**src/rtl/rx_frame_deframer.sv**
```systemverilog
// Receive-side deframer: drains the FT245 RX FIFO, validates and strips frame
// headers, and streams payload words with channel/last tags over valid/ready.
module rx_frame_deframer #(
  parameter logic [15:0] SYNC    = 16'hA55A,
  parameter int          MAX_LEN = 1024,
  parameter int          CNT_W   = 16
) (
  input  logic             usb_clk,
  input  logic             rst_n,
  input  logic             flush,
  input  logic             rx_fifo_empty,
  input  logic [31:0]      rx_fifo_data,
  output logic             rx_fifo_read,
  output logic [31:0]      m_data,
  output logic [3:0]       m_chan,
  output logic             m_last,
  output logic             m_valid,
  input  logic             m_ready,
  output logic             busy,
  output logic [CNT_W-1:0] frame_cnt,
  output logic [CNT_W-1:0] sync_err_cnt,
  output logic [CNT_W-1:0] len_err_cnt
);

  typedef enum logic {ST_HDR, ST_PAYLOAD} state_e;

  typedef struct packed {
    logic [31:0] data;
    logic [3:0]  chan;
    logic        last;
  } beat_t;

  localparam logic [11:0] MAX_LEN_L = 12'(MAX_LEN);

  state_e           state_q, state_d;
  logic [3:0]       chan_q, chan_d;
  logic [11:0]      rem_q, rem_d;
  logic [CNT_W-1:0] frame_q, frame_d;
  logic [CNT_W-1:0] sync_err_q, sync_err_d;
  logic [CNT_W-1:0] len_err_q, len_err_d;
  logic             inflight_q;
  beat_t            buf_q [2];
  logic             wr_ptr_q, rd_ptr_q;
  logic [1:0]       occ_q;

  logic        pop_req, pop, arrive, push;
  logic [2:0]  level, limit;
  logic [15:0] hdr_sync;
  logic [3:0]  hdr_chan;
  logic [11:0] hdr_len;

  assign hdr_sync = rx_fifo_data[31:16];
  assign hdr_chan = rx_fifo_data[15:12];
  assign hdr_len  = rx_fifo_data[11:0];

  assign m_valid = (occ_q != 2'd0);
  assign pop_req = m_valid && m_ready;
  assign pop     = pop_req && !flush;
  assign arrive  = inflight_q && !flush;
  assign push    = arrive && (state_q == ST_PAYLOAD);

  // Buffered words plus the one in flight may not exceed the 2-entry buffer.
  assign level = {1'b0, occ_q} + {2'b0, inflight_q};
  assign limit = 3'd2 + {2'b0, pop_req};
  // Gated by rst_n so no FIFO word is consumed while the block is held in reset.
  assign rx_fifo_read = rst_n && !rx_fifo_empty && !flush && (level < limit);

  assign m_data       = buf_q[rd_ptr_q].data;
  assign m_chan       = buf_q[rd_ptr_q].chan;
  assign m_last       = buf_q[rd_ptr_q].last;
  assign busy         = (state_q == ST_PAYLOAD);
  assign frame_cnt    = frame_q;
  assign sync_err_cnt = sync_err_q;
  assign len_err_cnt  = len_err_q;

  always_comb begin
    // NOTE: every variable takes its hold value first so no branch can infer a latch.
    state_d    = state_q;
    chan_d     = chan_q;
    rem_d      = rem_q;
    frame_d    = frame_q;
    sync_err_d = sync_err_q;
    len_err_d  = len_err_q;
    if (flush) begin
      state_d = ST_HDR;
    end else if (arrive) begin
      case (state_q)
        ST_HDR: begin
          if (hdr_sync != SYNC) begin
            if (sync_err_q != '1) sync_err_d = sync_err_q + 1'b1;
          end else if (hdr_len == 12'd0 || hdr_len > MAX_LEN_L) begin
            if (len_err_q != '1) len_err_d = len_err_q + 1'b1;
          end else begin
            chan_d  = hdr_chan;
            rem_d   = hdr_len;
            state_d = ST_PAYLOAD;
          end
        end
        ST_PAYLOAD: begin
          rem_d = rem_q - 12'd1;
          if (rem_q == 12'd1) begin
            frame_d = frame_q + 1'b1;
            state_d = ST_HDR;
          end
        end
        default: state_d = ST_HDR;
      endcase
    end
  end

  always_ff @(posedge usb_clk or negedge rst_n) begin
    // NOTE: sequential state uses non-blocking assignments so every flop sees pre-edge values.
    if (!rst_n) begin
      state_q    <= ST_HDR;
      chan_q     <= 4'd0;
      rem_q      <= 12'd0;
      frame_q    <= '0;
      sync_err_q <= '0;
      len_err_q  <= '0;
      inflight_q <= 1'b0;
    end else begin
      state_q    <= state_d;
      chan_q     <= chan_d;
      rem_q      <= rem_d;
      frame_q    <= frame_d;
      sync_err_q <= sync_err_d;
      len_err_q  <= len_err_d;
      inflight_q <= rx_fifo_read;
    end
  end

  always_ff @(posedge usb_clk or negedge rst_n) begin
    // NOTE: the buffer entries are reset as well, so m_data/m_chan/m_last read 0 out of reset.
    if (!rst_n) begin
      buf_q[0] <= '0;
      buf_q[1] <= '0;
      wr_ptr_q <= 1'b0;
      rd_ptr_q <= 1'b0;
      occ_q    <= 2'd0;
    end else if (flush) begin
      wr_ptr_q <= 1'b0;
      rd_ptr_q <= 1'b0;
      occ_q    <= 2'd0;
    end else begin
      if (push) begin
        buf_q[wr_ptr_q] <= {rx_fifo_data, chan_q, rem_q == 12'd1};
        wr_ptr_q        <= ~wr_ptr_q;
      end
      if (pop) rd_ptr_q <= ~rd_ptr_q;
      occ_q <= occ_q + {1'b0, push} - {1'b0, pop};
    end
  end

  // The read-issue rule makes overflow impossible; this guards that claim.
  assert property (@(posedge usb_clk) disable iff (!rst_n) occ_q <= 2'd2);

endmodule

```
**config.mk**
```make
export PLATFORM = ihp-sg13g2
export DESIGN_NAME = rx_frame_deframer
export DESIGN_NICKNAME = d
export VERILOG_FILES = /design/src/rtl/rx_frame_deframer.sv
export SDC_FILE = /design/constraint.sdc
export NUM_CORES = 1
export LEC_CHECK = 0
export BUFFER_PORTS_ARGS = -buffer_cell sg13g2_buf_4
export CAP_MARGIN = 40
export CORE_MARGIN = 24
export CORE_UTILIZATION = 57
export CTS_BUF_LIST = sg13g2_buf_2 sg13g2_buf_4 sg13g2_buf_8
export DETAILED_ROUTE_END_ITERATION = 8
export GPL_ROUTABILITY_DRIVEN = 0
export GPL_TIMING_DRIVEN = 0
export PLACE_DENSITY = 0.83
export SYNTH_ARGS = -nofsm -noshare
export SYNTH_HDL_FRONTEND = slang
export SYNTH_SLANG_ARGS = --single-unit
```
**constraint.sdc**
```tcl
create_clock -name usb_clk -period 1.65 [get_ports usb_clk]
set_input_delay 0.0825 -clock usb_clk [delete_from_list [all_inputs] [get_ports usb_clk]]
set_output_delay 0.0825 -clock usb_clk [all_outputs]
set_load 0.005 [all_outputs]
```
**ihp-sg13g2_excerpts/config.mk**
```make
# From ihp-sg13g2/config.mk (excerpt)
# A value set with ?= is a default, which the design's own settings replace.
export DONT_USE_CELLS += \
sg13g2_lgcp_1 \
sg13g2_sighold \
sg13g2_slgcp_1 \
sg13g2_dfrbp_2
export IO_PLACER_V ?= Metal2
export IO_PLACER_H ?= Metal3
export MIN_ROUTING_LAYER    ?= Metal2
export MAX_ROUTING_LAYER    ?= Metal5
```
**ihp-sg13g2_excerpts/tech.lef**
```lef
# From ihp-sg13g2/lef/sg13g2_tech.lef (excerpt)
LAYER Metal1
  TYPE ROUTING ;
  DIRECTION HORIZONTAL ;
  PITCH 0.42 ;
  WIDTH 0.16 ;
END Metal1
LAYER Metal2
  TYPE ROUTING ;
  DIRECTION VERTICAL ;
  PITCH 0.48 ;
  WIDTH 0.20 ;
END Metal2
LAYER Metal3
  TYPE ROUTING ;
  DIRECTION HORIZONTAL ;
  PITCH 0.42 ;
  WIDTH 0.20 ;
END Metal3
LAYER Metal4
  TYPE ROUTING ;
  DIRECTION VERTICAL ;
  PITCH 0.48 ;
  WIDTH 0.20 ;
END Metal4
LAYER Metal5
  TYPE ROUTING ;
  DIRECTION HORIZONTAL ;
  PITCH 0.42 ;
  WIDTH 0.20 ;
END Metal5
# From ihp-sg13g2/lef/sg13g2_stdcell.lef (excerpt)
SITE CoreSite
  CLASS CORE ;
  SIZE 0.48 BY 3.78 ;
END CoreSite
```
**ihp-sg13g2_excerpts/setRC.tcl**
```tcl
# From ihp-sg13g2/setRC.tcl (excerpt)
# kohm/um and pF/um, for estimates until the routed wires are extracted.
set_layer_rc -layer Metal2 -resistance 2.53519E-03 -capacitance 1.69121E-04
set_layer_rc -layer Metal3 -resistance 1.54329E-03 -capacitance 1.82832E-04
set_layer_rc -layer Metal4 -resistance 6.31424E-04 -capacitance 1.66454E-04
set_layer_rc -layer Metal5 -resistance 6.84051E-04 -capacitance 8.57431E-05
set_wire_rc -signal -resistance 2.07259E-03 -capacitance 1.73072E-04
set_wire_rc -clock -resistance 2.48603E-03 -capacitance 1.44812E-04
```
**ihp-sg13g2_excerpts/cells.lib**
```liberty
/* Parts of the Liberty data used for synthesis and timing (excerpt, values as in the source).
   Cells: for some kinds of gate, the type with the most instances after synthesis of run 1. It also
   covers part of the worst setup path after synthesis of run 1. Delay tables are given for some
   arcs of that path, cut to the rows and columns near its slews and loads. Of an arc's conditions,
   only those that set its delay on the path are kept. Further tables are examples, with their first
   few index points only. Other cells, attributes and tables are omitted. */
/* ihp-sg13g2/lib/sg13g2_stdcell_typ_1p20V_25C.lib */
library (sg13g2_stdcell_typ_1p20V_25C) {
  delay_model : table_lookup;
  capacitive_load_unit (1,pf);
  leakage_power_unit : "1pW";
  time_unit : "1ns";
  voltage_unit : "1V";
  nom_temperature : 25;
  nom_voltage : 1.2;
  operating_conditions (sg13g2_stdcell_typ_1p20V_25C) {
    process : 1;
    temperature : 25;
    voltage : 1.2;
  }
  lu_table_template (TIMING_DELAY_7x7ds1) {
    variable_1 : input_net_transition;
    variable_2 : total_output_net_capacitance;
  }
  power_lut_template (passive_POWER_7x1ds1) {
    variable_1 : input_transition_time;
  }
  cell (sg13g2_buf_4) {
    area : 14.5152;
    pin (X) {
      direction : "output";
      function : "A";
      max_capacitance : 1.2;
      timing () {
        related_pin : "A";
        timing_sense : positive_unate;
        timing_type : combinational;
        cell_fall (TIMING_DELAY_7x7ds1) {
          index_1 ("0.0186, 0.0966, 0.174");
          index_2 ("0.001, 0.0936");
          values ( \
            "0.0624446, 0.126646", \
            "0.0998451, 0.165055", \
            "0.124525, 0.191821" \
          );
        }
      }
    }
    pin (A) {
      direction : "input";
      capacitance : 0.00370215;
      rise_capacitance : 0.0038592;
      fall_capacitance : 0.00354511;
    }
  }
  cell (sg13g2_dfrbpq_1) {
    area : 48.9888;
    cell_leakage_power : 510.516;
    pin (Q) {
      direction : "output";
      function : "IQ";
      max_capacitance : 0.3;
      timing () {
        related_pin : "CLK";
        timing_sense : non_unate;
        timing_type : rising_edge;
        cell_fall (TIMING_DELAY_7x7ds1) {
          index_1 ("0.0186, 0.0966, 0.174");
          index_2 ("0.001, 0.0234");
          values ( \
            "0.154285, 0.209118", \
            "0.191894, 0.246853", \
            "0.217177, 0.272107" \
          );
        }
      }
    }
    pin (CLK) {
      direction : "input";
      capacitance : 0.00276968;
      rise_capacitance : 0.00296935;
      fall_capacitance : 0.00253673;
      internal_power () {
        rise_power (passive_POWER_7x1ds1) {
          index_1 ("0.0186, 0.0966");
          values ( \
            "0.0110468, 0.0106605" \
          );
        }
      }
    }
    pin (D) {
      direction : "input";
      capacitance : 0.00141962;
      rise_capacitance : 0.00140953;
      fall_capacitance : 0.00142972;
    }
    pin (RESET_B) {
      direction : "input";
      capacitance : 0.00508666;
      rise_capacitance : 0.00509659;
      fall_capacitance : 0.00507838;
    }
    ff (IQ,IQN) {
      clear : "RESET_B'";
      clocked_on : "CLK";
      next_state : "D";
    }
  }
  cell (sg13g2_mux2_1) {
    area : 18.144;
    cell_leakage_power : 246.339;
    pin (X) {
      direction : "output";
      function : "(!S*A0)+(S*A1)";
      max_capacitance : 0.3;
    }
    pin (A0) {
      direction : "input";
      capacitance : 0.00278055;
      rise_capacitance : 0.00282301;
      fall_capacitance : 0.00273808;
    }
    pin (A1) {
      direction : "input";
      capacitance : 0.00288461;
      rise_capacitance : 0.0029269;
      fall_capacitance : 0.00284232;
    }
    pin (S) {
      direction : "input";
      capacitance : 0.00505031;
      rise_capacitance : 0.00509659;
      fall_capacitance : 0.00500403;
    }
  }
  cell (sg13g2_nand2_1) {
    area : 7.2576;
    cell_leakage_power : 81.2456;
    pin (Y) {
      direction : "output";
      function : "!(A*B)";
      max_capacitance : 0.3;
    }
    pin (A) {
      direction : "input";
      capacitance : 0.00288593;
      rise_capacitance : 0.00292764;
      fall_capacitance : 0.00284422;
    }
    pin (B) {
      direction : "input";
      capacitance : 0.00297812;
      rise_capacitance : 0.00309603;
      fall_capacitance : 0.0028602;
    }
  }
  cell (sg13g2_nand3_1) {
    area : 9.072;
    pin (Y) {
      direction : "output";
      function : "!(A*B*C)";
      max_capacitance : 0.3;
      timing () {
        related_pin : "C";
        timing_sense : negative_unate;
        timing_type : combinational;
        cell_fall (TIMING_DELAY_7x7ds1) {
          index_1 ("0.0186, 0.0966, 0.174");
          index_2 ("0.001, 0.0234, 0.039");
          values ( \
            "0.0571511, 0.192513, 0.285443", \
            "0.0828929, 0.223763, 0.317191", \
            "0.099889, 0.250183, 0.344842" \
          );
        }
      }
    }
    pin (A) {
      direction : "input";
      capacitance : 0.00287977;
      rise_capacitance : 0.00291574;
      fall_capacitance : 0.0028438;
    }
    pin (B) {
      direction : "input";
      capacitance : 0.00300949;
      rise_capacitance : 0.00311491;
      fall_capacitance : 0.00290407;
    }
    pin (C) {
      direction : "input";
      capacitance : 0.00297917;
      rise_capacitance : 0.00310025;
      fall_capacitance : 0.00285809;
    }
  }
  cell (sg13g2_nor4_2) {
    area : 21.7728;
    pin (Y) {
      direction : "output";
      function : "!(A+B+C+D)";
      max_capacitance : 0.6;
      timing () {
        related_pin : "B";
        timing_sense : negative_unate;
        timing_type : combinational;
        cell_rise (TIMING_DELAY_7x7ds1) {
          index_1 ("0.0186, 0.0966, 0.174");
          index_2 ("0.001, 0.0468");
          values ( \
            "0.106402, 0.381209", \
            "0.131772, 0.407908", \
            "0.148284, 0.429142" \
          );
        }
      }
    }
    pin (A) {
      direction : "input";
      capacitance : 0.00575888;
      rise_capacitance : 0.00569235;
      fall_capacitance : 0.0058254;
    }
    pin (B) {
      direction : "input";
      capacitance : 0.00571716;
      rise_capacitance : 0.00569981;
      fall_capacitance : 0.0057345;
    }
    pin (C) {
      direction : "input";
      capacitance : 0.00567206;
      rise_capacitance : 0.00570015;
      fall_capacitance : 0.00564397;
    }
    pin (D) {
      direction : "input";
      capacitance : 0.00553397;
      rise_capacitance : 0.00571868;
      fall_capacitance : 0.00534926;
    }
  }
  cell (sg13g2_or4_1) {
    area : 14.5152;
    pin (X) {
      direction : "output";
      function : "(A+B+C+D)";
      max_capacitance : 0.3;
      timing () {
        related_pin : "D";
        timing_sense : positive_unate;
        timing_type : combinational;
        cell_fall (TIMING_DELAY_7x7ds1) {
          index_1 ("0.0186, 0.0966");
          index_2 ("0.001, 0.0234");
          values ( \
            "0.140717, 0.227439", \
            "0.166576, 0.253652" \
          );
        }
      }
    }
    pin (A) {
      direction : "input";
      capacitance : 0.00258785;
      rise_capacitance : 0.00260102;
      fall_capacitance : 0.00257468;
    }
    pin (B) {
      direction : "input";
      capacitance : 0.00249715;
      rise_capacitance : 0.00253225;
      fall_capacitance : 0.00246206;
    }
    pin (C) {
      direction : "input";
      capacitance : 0.00246439;
      rise_capacitance : 0.00251537;
      fall_capacitance : 0.00241342;
    }
    pin (D) {
      direction : "input";
      capacitance : 0.00238229;
      rise_capacitance : 0.00248657;
      fall_capacitance : 0.00227801;
    }
  }
  cell (sg13g2_xnor2_1) {
    area : 14.5152;
    cell_leakage_power : 194.767;
    pin (Y) {
      direction : "output";
      function : "!(A^B)";
      max_capacitance : 0.3;
      timing () {
        related_pin : "B";
        timing_sense : positive_unate;
        timing_type : combinational;
        when : "A";
        cell_fall (TIMING_DELAY_7x7ds1) {
          index_1 ("0.0186, 0.0966");
          index_2 ("0.001, 0.0234");
          values ( \
            "0.0719399, 0.16319", \
            "0.103958, 0.197621" \
          );
        }
      }
    }
    pin (A) {
      direction : "input";
      capacitance : 0.00562179;
      rise_capacitance : 0.00565498;
      fall_capacitance : 0.0055886;
    }
    pin (B) {
      direction : "input";
      capacitance : 0.00508831;
      rise_capacitance : 0.00510961;
      fall_capacitance : 0.00506701;
    }
  }
}
```
Word-level counts from Yosys, hierarchy flattened
Index checks and enable logic that the tools add are counted.

Register bits after elaboration: 144. Bits in latches: 0. RAM bits: 0. Memory bits (read-only): 0. Bits of input ports: 37. Output and inout bits: 88. Logic and storage cells: 85. Memories: 0.

Add/subtract/negate cells: 8. Multiply operators: 0. Divide/modulo/power cells: 0. $lt $le $gt $ge: 5. Eq/ne operators: 6. Shift-type cells: 0. Muxes and demuxes: 20. Bitwise logic cells: 8. Reductions and logical operators: 22.

Operators with widths (count): two-way mux 37 bit (4); bitwise mux 74 bit (1); adder 16 x 1 -> 16 bit (second input constant) (3); inequality test 16 bit (second input constant) (3); demux 37 bit (select 1 bit) (1); two-way mux 12 bit (2); one-hot mux 12 bit (2 select lines) (1); equality test 12 x 1 -> 1 bit (second input constant) (1); greater-than comparator 12 x 11 -> 1 bit (second input constant) (1); zero test 12 bit (1); subtractor 12 x 1 -> 12 bit (second input constant) (1); AND reduction 5 bit (2); two-way mux 1 bit (9); logical AND 1 bit (8); AND reduction 4 bit (2); nonzero test 2 bit (4); inverter 1 bit (6); AND reduction 6 bit (1); >= comparator 2 bit (second input constant) (2); inequality test 2 bit (second input constant) (2); inverter 1 -> 2 bit (2); adder 2 x 1 -> 3 bit (1); adder 2 x 1 -> 3 bit (first input constant) (1); < comparator 3 bit (1); 8 further kinds (9).

Longest topological paths before layout
Gate-level depths: netlist of run 1.

Depth in word-level cells: 7. Depth in mapped cells: 9. Mapped depth without buffers: 6.

Least setup slack after synthesis of run 1
No wires, ideal clock.

Path type: reg-to-reg. From: reg rem_q[3]. To: reg frame_q[15], in the netlist frame_cnt[15]. Setup time: 122 ps. Arrival time: 1253 ps. Data required time: 1528 ps. Slack: 275 ps. Cell stages (with the launch flop): 8. Path buffers: 1. Clock period less this slack: 1375 ps. Cells stage by stage: dfrbpq_1 or4_1 or4_1 buf_4 or4_1 nor4_2 nand3_1 xnor2_1.

Longest elaborated chain between the ends: 2.

RTL lines: start: declaration (RTL line 37) `logic [11:0] rem_q, rem_d;`; start signal: assignment (RTL line 124) `rem_q <= rem_d;`; equality test 12 x 1 -> 1 bit (RTL line 101) `if (rem_q == 12'd1) begin`; AND reduction 4 bit (no line); end signal: assignment (RTL line 125) `frame_q <= frame_d;`; end: declaration (RTL line 38) `logic [CNT_W-1:0] frame_q, frame_d;`.

Every way passes these cells. A chain may end at the register's enable or synchronous reset.

Final worst setup path of run 1
From: in flush. To: reg sync_err_q[13], in the netlist sync_err_cnt[13].

Longest elaborated chain between the ends: 3.

RTL lines: start: declaration (RTL line 10) `input logic flush,`; zero test 1 bit (RTL line 59) `assign arrive = inflight_q && !flush;`; logical AND 1 bit (RTL line 59); AND reduction 5 bit (no line) (*); end signal: assignment (RTL line 126) `sync_err_q <= sync_err_d;`; end: declaration (RTL line 39) `logic [CNT_W-1:0] sync_err_q, sync_err_d;`.

Mark *: on every way between the ends. The rest lies on a longest branch, timed or not.

The excerpt's cells in the synthesized netlist of run 1
Instances and area: dfrbpq_1 (count 144, area of all instances 7054.4 µm²); mux2_1 (count 120, area of all instances 2177.3 µm²); xnor2_1 (count 31, area of all instances 450.0 µm²); nand2_1 (count 26, area of all instances 188.7 µm²); nand3_1 (count 17, area of all instances 154.2 µm²); or4_1 (count 7, area of all instances 101.6 µm²); nor4_2 (count 5, area of all instances 108.9 µm²); buf_4 (count 3, area of all instances 43.5 µm²); other types (22) (count 183, area of all instances 1814.2 µm²); all cells (count 536, area of all instances 12092.8 µm²).

Cell delays on the worst setup path before layout of run 1
No wires, ideal clock.

Path type: reg-to-reg. Clock arrival at the launching flip-flop: 0.0000 ns.

Arc by arc: dfrbpq_1 (pins CLK -> Q, edge in and out rise -> fall, slew at the input 0.0000 ns, load capacitance 0.0149 pF, arc delay 0.1794 ns, output arrival 0.1794 ns); or4_1 (pins A -> X, edge in and out fall -> fall, slew at the input 0.0544 ns, load capacitance 0.0050 pF, arc delay 0.2139 ns, output arrival 0.3933 ns); or4_1 (pins D -> X, edge in and out fall -> fall, slew at the input 0.0485 ns, load capacitance 0.0036 pF, arc delay 0.1605 ns, output arrival 0.5538 ns); buf_4 (pins A -> X, edge in and out fall -> fall, slew at the input 0.0439 ns, load capacitance 0.0261 pF, arc delay 0.0921 ns, output arrival 0.6458 ns); or4_1 (pins C -> X, edge in and out fall -> fall, slew at the input 0.0354 ns, load capacitance 0.0088 pF, arc delay 0.2018 ns, output arrival 0.8477 ns); nor4_2 (pins B -> Y, edge in and out fall -> rise, slew at the input 0.0613 ns, load capacitance 0.0114 pF, arc delay 0.1829 ns, output arrival 1.0306 ns); nand3_1 (pins C -> Y, edge in and out rise -> fall, slew at the input 0.1630 ns, load capacitance 0.0051 pF, arc delay 0.1245 ns, output arrival 1.1551 ns); xnor2_1 (pins B -> Y, edge in and out fall -> fall, slew at the input 0.0769 ns, load capacitance 0.0014 pF, arc delay 0.0976 ns, output arrival 1.2528 ns).

Arrival time: 1.2528 ns. Data required time: 1.5276 ns. Slack: 0.2748 ns.

==> results_dict.tcl, run 1 <==
set metrics [dict create \
    dr.first_iter.drc_count 212 \
    antenna_cells 0 \
    dieHeight_um 194 \
    grt_max_degree 17 \
    syn_nets 573 \
    ys_seq_area_frac 0.583 \
    worst_pin_slew_ns 0.389 \
    nWellTaps 0 \
    vias 5047 \
    syn-instance-count 536 \
    cpLargestDelayFamily "buffers and inverters" \
    criticalPathCategory "input pin to flip-flop" \
    initial_core_util 0.595 \
    area_growth_pct 33.2 \
    ys_seq_elements 144 \
    worst_slack_ns 0.0816 \
    h-tree-depth 5 \
    ant_nets 0 \
    fillers 729 \
    rsz0062_at_grt "true" \
    ys_types 30 \
    hp-class "input pin to flip-flop" \
    max_stage_delay_ns 0.36 \
    endpoint_kind "flip-flop" \
    setup_viol 0 \
    relSlewSlack 0.845 \
    dr.pass1.iters 4 \
    avgRoutedWirePerCell_um 31.1 \
    synthTopCellsByArea "dfrbpq_1, mux2_1, xnor2_1" \
    routed_wl_mm 25.2 \
    crit_fanout 8 \
    synth_xor_area_frac 0.0528 \
    cts_tree "built" \
    max_freq_ghz 0.638 \
    grt_use_metal2 0.235 \
    grt_pass1_wl_mm 38.1 \
    die-width_um 194 \
    port_buffers 123 \
    worstSkewPairLatency_ns 0.30 \
    outcome "finished, violations left" \
    synth-simple-area-share 0.128 \
    final_net_count 833 \
    slew_viol_final 0 \
    synth_compound_gate_area_share 0.0289 \
    synth.top_cell.area_share 0.583 \
    p_leak_nw 418 \
    synth_area_leader_cell "dfrbpq_1" \
    via_per_inst 6.23 \
    clock-sinks 144 \
    route.detailed.drc 0 \
    crit_arrival_ns 1.75 \
    drv_fanout 1 \
    io_pins 125 \
    use_metal3 0.134 \
    hpwl_mm 18.2 \
    antenna_found_initial 0 \
    required_ns 1.83 \
    path_buf_inv 5 \
    synthMuxAreaShare 0.180 \
    grtUsagemetal4 0 \
    gr-total-overflow 0 \
    track_usage 0.0893 \
    die_area_um2 37500 \
    ys_top_cells_by_count "dfrbpq_1, mux2_1, xnor2_1" \
    dp.cells 702 \
    grt_pass1_vias 5376 \
    clk_pin_slew_ns 0.03 \
    cpMaxStageDelayCell "dlygate4sd3_1" \
    yosys_warnings 1 \
    synth_comb_area_leader "multiplexers" \
    postLayoutCellArea_um2 16100 \
    syn-cell-area_um2 12100 \
    ys.flop_type "dfrbpq_1" \
    skew_ns 0.0103 \
    cpMostUsedCell "buf_2" \
    clock-root-buffer "buf_8" \
    startpoint_type "input pin" \
    num_rows 37 \
    preCtsSetupSlack_ns -0.274 \
    final_cells 810 \
    clockBufferDepth 3 \
    fin_tns_setup_ns 0 \
    maxCapViolCount 0 \
    period_minus_slack_ns 1.57 \
    post-route-period-util 0.951 \
    hold_violations 0 \
    syn_area_per_cell_um2 22.6 \
    grt_busiest_layer "Metal2" \
    p_per_area_nw_per_um2 526 \
    yosysMostFrequentCell "dfrbpq_1" \
    finalPower_mw 8.48 \
    cts_made_buffers 49 \
    placed_area_um2 14200 \
    path_cells "dlygate4sd3_1 > buf_2 > nand2b_1 > nor2_2 > nor2b_1 > buf_4 > buf_2 > and4_1 > buf_2 > nand4_1 > xnor2_1" \
    violations "max-fanout violations" \
    drive_gt1_frac 0.265 \
    core_um2 20300 \
    peakVddDrop_uv 3740 \
]
==> worst paths after layout <==
path | startpoint | to | slack [ns] | cells past startpoint
worst max-delay path | flush | sync_err_cnt[13] | 0.08 | 11
min in group asynchronous | rst_n | chan_q[2] | 0.13 | 2
worst min-delay path | rx_fifo_data[7] | buf_q[12] | 0.03 | 2
worst min register to register | frame_cnt[15] | frame_cnt[15] | 0.29 | 1
worst max register to register | inflight_q | buf_q[31] | 0.08 | 9
max in group asynchronous | rst_n | buf_q[65] | 0.76 | 5
==> stage by stage <==
stage	utilization	hold WS [ns]
finish	0.792	0.0268
global route	0.792	0.0106
CTS	0.788	0.0109
detailed placement	0.698	0.239
global placement	0.682	0.234
floorplan	-	0.160
==> report_power, final <==
group	total (mW)	internal (mW)	switching [mW]
sequential	4.84	4.80	0.0430
clock	3.33	2.20	1.13
combinational	0.308	0.178	0.129
total	8.48	7.17	1.30
==> routing by layer <==
metal	routed length, um	part of all wire	vias up
Metal1	-	-	2566
Metal2	14000	0.56	2362
Metal3	10400	0.41	117
Metal4	661	0.026	2
Metal5	47	0.0019	-
==> layout by cell type, fill, tap and decap left out <==
| cell type | synthesis | layout |
|---|---|---|
| a221oi_1 | 5 | 5 |
| a21oi_1 | 8 | 8 |
| buf_2 | 13 | 27 |
| or4_1 | 7 | 7 |
| dlygate4sd3_1 | 0 | 35 |
| nor4_1 | 4 | 4 |
| xor2_1 | 13 | 13 |
| nor2_2 | 0 | 1 |
| a22oi_1 | 5 | 5 |
| dfrbpq_1 | 144 | 143 |
| and2_1 | 9 | 9 |
| xnor2_1 | 31 | 31 |
| nand2_1 | 26 | 26 |
| and4_1 | 14 | 14 |
| nor2_1 | 24 | 23 |
| inv_1 | 10 | 26 |
| or2_1 | 2 | 2 |
| nand4_1 | 11 | 11 |
| nor3_1 | 15 | 15 |
| a21o_1 | 4 | 4 |
| nor2b_2 | 2 | 2 |
| nand3_1 | 17 | 17 |
| nand2_2 | 1 | 1 |
| dfrbpq_2 | 0 | 1 |
| nor2b_1 | 11 | 11 |
| nand2b_1 | 6 | 6 |
| and3_1 | 2 | 2 |
| buf_4 | 3 | 128 |
| mux2_1 | 120 | 120 |
| o21ai_1 | 11 | 11 |
| nor4_2 | 5 | 5 |
| buf_8 | 1 | 50 |
| buf_1 | 12 | 47 |
==> sequential cells by signal (all words and copies together) (netlist names) <==
register      cells
buf_q            74
frame_cnt        16
len_err_cnt      16
sync_err_cnt     16
rem_q            12
chan_q            4
occ_q             2
busy              1
inflight_q        1
rd_ptr_q          1
wr_ptr_q          1
==> layout make-up <==
type	count	area [um^2]	area share
Buffer	29	272	0.0169
Clock buffer	49	1160	0.0718
Clock inverter	16	87.1	0.00541
Inverter	10	54.4	0.00338
Multi-Input combinational cell	353	4720	0.293
Sequential cell	144	7060	0.438
Timing Repair Buffer	209	2770	0.172
==> repair_timing <==
action,in CTS,in global routing
setup buffers,0,8
pin swaps,0,2
hold buffers,35,0
gates resized for setup,9,8
hold endpoints to repair,72,0
setup endpoints to repair,55,70
==> kinds of logic after synthesis <==
kind of cell / Yosys count
muxes: 120
buffers and inverters: 39
DFF: 144
xor gates and xnor gates: 44
AOI/OAI and AO/OA: 33
and+or+nand+nor: 156
Note: power is estimated with default switching activity, not from simulation.
==> run 2, diff against run 1 <==
Settings changed: PLACE_DENSITY 0.83 to 0.89, RECOVER_POWER from default to 50.
==> run 2 against run 1 <==
  * The run still ends with max-fanout violations unresolved
  * Utilization fell by 0.098 points
  * Power rose by 0.14%
  * Non-clock buffer count did not move
  * Cell area fell by 0.12%
  * Via count rose by 2.5%
  * Clock skew fell by 0.0036 ns
  * Count of clock-buffer cells in the layout did not move
  * Clock power barely moved
  * Die area did not move
  * Cell count did not move
  * Maximum frequency rose by 0.66%
  * Critical endpoint is now rem_q[6]
==> results_dict.tcl, run 2 (synthesized netlist as in run 1, its figures left out) <==
set metrics [dict create \
    skew_ns 0.00671 \
    hold_violations 0 \
    grt_max_degree 17 \
    dieHeight_um 194 \
    relSlewSlack 0.836 \
    p_comb_frac 0.036 \
    reg2reg_setup_slack_ns 0.09 \
    preCtsSetupSlack_ns -0.249 \
    antenna_found_initial 0 \
    cts_tree "built" \
    die_area_um2 37500 \
    worst_pin_slew_ns 0.412 \
    clockBufferDepth 3 \
    via_per_inst 6.39 \
    startpoint_type "flip-flop" \
    drt-metal2-wl_mm 14.1 \
    largest-register "buf_q" \
    p_sw_frac 0.155 \
    cts_made_buffers 49 \
    initial_core_util 0.595 \
    hpwl_mm 18.9 \
    register_area_um2 7050 \
    track_usage 0.0922 \
    finalPower_mw 8.49 \
    die-width_um 194 \
    final_cell_mix "dfrbpq_1, mux2_1, buf_4" \
    largest_reg_flops 74 \
    post-route-period-util 0.944 \
    required_ns 1.83 \
    fillers 666 \
    crit_arrival_ns 1.74 \
    endpoint_kind "flip-flop" \
    antenna_cells 0 \
    p_per_area_nw_per_um2 528 \
    outcome "finished, violations left" \
    grt_pass1_wl_mm 39.3 \
    max_freq_ghz 0.642 \
    hp-class "input pin to flip-flop" \
    maxCapViolCount 0 \
    port_buffers 123 \
    peakVddDrop_uv 9040 \
    criticalPathCategory "flip-flop to flip-flop" \
    worst_slack_ns 0.0919 \
    gr-total-overflow 0 \
    io_pins 125 \
    dr.first_iter.drc_count 321 \
    routed_wl_mm 26.0 \
    worstSkewPairLatency_ns 0.30 \
    drive_gt1_frac 0.204 \
    p_leak_nw 420 \
    area_growth_pct 33.0 \
    clockPowerShare 0.394 \
    metal4_length_um 907 \
    h-tree-depth 5 \
    dr.pass1.iters 5 \
    ant_nets 0 \
    period_minus_slack_ns 1.56 \
    crit_fanout 8 \
    slew_viol_final 0 \
    multiInputGateArea_um2 4720 \
    nWellTaps 0 \
    route.detailed.drc 0 \
    final_core_util 0.791 \
    wl_metal3_mm 10.9 \
    grt_pass1_vias 5544 \
    final_common_cell "dfrbpq_1" \
    setup_viol 0 \
    p_int_mw 7.17 \
    final_net_count 833 \
    pwr-share-seq 0.570 \
    vias 5174 \
    holdWs_ns 0.0442 \
    p_switching_mw 1.32 \
    avgRoutedWirePerCell_um 32.0 \
    num_rows 37 \
    clk_pin_slew_ns 0.03 \
    clock-sinks 144 \
    drv_fanout 1 \
    core_um2 20300 \
    clock-root-buffer "buf_8" \
    violations "max-fanout violations" \
]
run 2: path summary, 6_finish.rpt:
path,start,end,depth (start not counted)
setup / recovery,rem_q[0],rem_q[6],8
hold / removal,rx_fifo_data[8],rem_q[8],3
setup reg to reg,rem_q[0],rem_q[6],8
hold reg to reg,frame_cnt[15],frame_cnt[15],1
max in group asynchronous,rst_n,buf_q[23],5
min in group asynchronous,rst_n,chan_q[2],2
run 2: layout make-up:
| cell class | count | share of cell area |
|---|---|---|
| clock buffers | 49 | 0.0718 |
| inverters | 10 | 0.00338 |
| repair buffers | 209 | 0.170 |
| clock inverters | 16 | 0.00541 |
| multi-input cells | 353 | 0.293 |
| plain buffers | 29 | 0.0173 |
| flip-flops and latches | 144 | 0.438 |
run 2: power groups by stage:
stage / registers (mW) / logic, mW / clock network (mW)
2_1_floorplan: 4.87 / 0.0534 / 0
3_3_place_gp: 4.88 / 0.231 / 0
3_5_place_dp: 4.88 / 0.258 / 0
4_1_cts: 4.84 / 0.307 / 3.36
5_1_grt: 4.84 / 0.327 / 3.51
6_report: 4.84 / 0.307 / 3.34
run 2: what timing repair did:
action	CTS	global route
hold endpoints to repair	72	2
setup endpoints to repair	62	74
pin swaps	0	3
gates resized for setup	12	10
hold buffers	33	1
gates cloned	0	0
setup buffers	0	7
run 2: per-layer routing:
metal / part of all wire / global-route usage / vias up
Metal1: - / - / 2557
Metal2: 0.54 / 0.241 / 2471
Metal3: 0.42 / 0.139 / 144
Metal4: 0.035 / 0.000960 / 2
Metal5: 0.00027 / 0 / -
run 2: per-stage QoR:
step	setup TNS [ns]	cells	area [um^2]
6_report	0	810	16100
3_5_place_dp	-8.58	704	14200
3_3_place_gp	0	659	13900
2_1_floorplan	0	536	12100
4_1_cts	0	802	16000
5_1_grt	-0.00824	810	16100
run 2: worst max-delay path, cell delays in order, from the launching register on:
cell and delay, ns:
dfrbpq_1 0.17, buf_1 0.08, buf_1 0.14, nor3_1 0.21, nand3_1 0.21, nor3_1 0.24
nor2b_1 0.20, a22oi_1 0.10, nor2b_1 0.09
==> run 3, diff against run 2 <==
Settings changed: MAX_ROUTING_LAYER from default to Metal4.
==> run 3 against run 2 <==
  * The flow still finishes with violations (max-fanout violations)
  * Power about the same
  * Hold slack got worse by 0.0058 ns
  * Count of clock-buffer cells in the layout stayed put
  * Sequential share of layout area stayed put
  * Die area stayed put
  * Clock power barely moved
  * Worst setup slack better by 0.0073 ns
  * Cell count unchanged
  * Cell area unchanged
  * Non-clock buffer count did not move
  * Register-to-register slack is essentially flat
==> results_dict.tcl, run 3 (synthesized netlist as in run 1, its figures left out) <==
set metrics [dict create \
    maxCapViolCount 0 \
    max_freq_ghz 0.645 \
    ant_nets 0 \
    relSlewSlack 0.834 \
    routed_wl_mm 25.9 \
    violations "max-fanout violations" \
    criticalPathCategory "flip-flop to flip-flop" \
    ff2ff_path_depth 7 \
    final_common_cell "dfrbpq_1" \
    p_per_area_nw_per_um2 527 \
    post-route-period-util 0.940 \
    grt_pass1_wl_mm 39.4 \
    clock-sinks 144 \
    top_layer_used "Metal4" \
    drive_gt1_frac 0.204 \
    final_net_count 833 \
    h-tree-depth 5 \
    dieHeight_um 194 \
    placed_area_um2 14200 \
    worst_pin_slew_ns 0.416 \
    core_um2 20300 \
    drv_fanout 1 \
    wl_metal3_mm 10.9 \
    initial_core_util 0.595 \
    largest_reg_flops 74 \
    hold_violations 0 \
    via_per_inst 6.32 \
    antenna_cells 0 \
    cts_tree "built" \
    preCtsSetupSlack_ns -0.249 \
    io_pins 125 \
    antenna_found_initial 0 \
    num_rows 37 \
    path_buf_inv 1 \
    required_ns 1.82 \
    fin_tns_setup_ns 0 \
    die-width_um 194 \
    setup_viol 0 \
    crit_arrival_ns 1.72 \
    area_growth_pct 33.0 \
    skew_ns 0.00646 \
    clockBufferDepth 3 \
    cpMostUsedCell "or4_1" \
    cp_num_cells 7 \
    fillers 666 \
    hp-class "input pin to flip-flop" \
    max_stage_delay_ns 0.25 \
    peakVddDrop_uv 9050 \
    largest-register "buf_q" \
    avgRoutedWirePerCell_um 32.0 \
    startpoint_type "flip-flop" \
    path_cells "or4_1 > or4_1 > buf_4 > nor4_2 > nor2b_2 > nand4_1 > xnor2_1" \
    finalPower_mw 8.48 \
    hpwl_mm 18.9 \
    postLayoutCellArea_um2 16100 \
    cpMaxStageDelayCell "or4_1" \
    crit_fanout 7 \
    nWellTaps 0 \
    dr.pass1.iters 4 \
    worst_slack_ns 0.0991 \
    period_minus_slack_ns 1.55 \
    die_area_um2 37500 \
    cpLargestDelayFamily "simple AND/OR/NAND/NOR gates" \
    worstSkewPairLatency_ns 0.30 \
    metal4_length_um 882 \
    endpoint_kind "flip-flop" \
    final_cell_mix "dfrbpq_1, mux2_1, buf_4" \
    drt-metal2-wl_mm 14.1 \
    gr-total-overflow 0 \
    dr.first_iter.drc_count 260 \
    port_buffers 123 \
    vias 5122 \
    hold_path_depth 3 \
    track_usage 0.128 \
    cts_made_buffers 49 \
    outcome "finished, violations left" \
    slew_viol_final 0 \
    clock-root-buffer "buf_8" \
    grt_pass1_vias 5556 \
    grt_max_degree 17 \
    route.detailed.drc 0 \
    final_core_util 0.791 \
    clk_pin_slew_ns 0.03 \
    p_leak_nw 420 \
]
==> run 3: cell counts in the layout (fill, tap and decap cells not counted) <==
Identical to the previous run, type by type.
==> run 3: path summary, 6_finish.rpt <==
| path | from | slack [ns] | endpoint |
|---|---|---|---|
| setup / recovery | rem_q[3] | 0.1 | frame_cnt[9] |
| hold / removal | rx_fifo_data[8] | 0.04 | rem_q[8] |
| setup reg to reg | rem_q[3] | 0.1 | frame_cnt[9] |
| hold reg to reg | frame_cnt[15] | 0.28 | frame_cnt[15] |
| max in group asynchronous | rst_n | 0.80 | buf_q[23] |
| min in group asynchronous | rst_n | 0.14 | chan_q[2] |
==> run 3: what timing repair did <==
action | in CTS | in global routing
cloned | 0 | 0
resized for setup | 12 | 10
hold buffers | 33 | 1
endpoints found under the hold margin | 72 | 2
setup buffers | 0 | 7
setup endpoints to repair | 62 | 74
pin swaps | 0 | 3
==> run 3: power breakdown <==
part | switching (mW) | internal (mW)
combinational | 0.134 | 0.172
clock | 1.14 | 2.20
sequential | 0.0412 | 4.80
==> run 3: stage by stage <==
stage,cells,hold slack [ns]
global placement,659,0.236
detailed placement,704,0.244
floorplan,536,0.160
finish,810,0.0384
global route,810,0.0281
CTS,802,0.000664
==> run 3: cell type report <==
| class | count | area [um^2] | share of cell area |
|---|---|---|---|
| Sequential cell | 144 | 7050 | 0.438 |
| Multi-Input combinational cell | 353 | 4720 | 0.293 |
| Timing Repair Buffer | 209 | 2740 | 0.170 |
| Clock buffer | 49 | 1160 | 0.0718 |
| Buffer | 29 | 278 | 0.0173 |
| Clock inverter | 16 | 87.1 | 0.00541 |
| Inverter | 10 | 54.4 | 0.00338 |
==> run 3: layer usage <==
| metal | global-route usage | vias to the layer above |
|---|---|---|
| Metal3 | 0.138 | 149 |
| Metal1 | - | 2561 |
| Metal2 | 0.242 | 2412 |
| Metal5 | - | - |
| Metal4 | 0.000960 | 0 |
==> run 3: worst register-to-register path, delay by kind of cell (launching register included) <==
family,cells,stage delay [ns]
XOR/XNOR,1,0.12
buffers and inverters,1,0.10
flip-flops,1,0.20
AND/OR/NAND/NOR,5,1.00
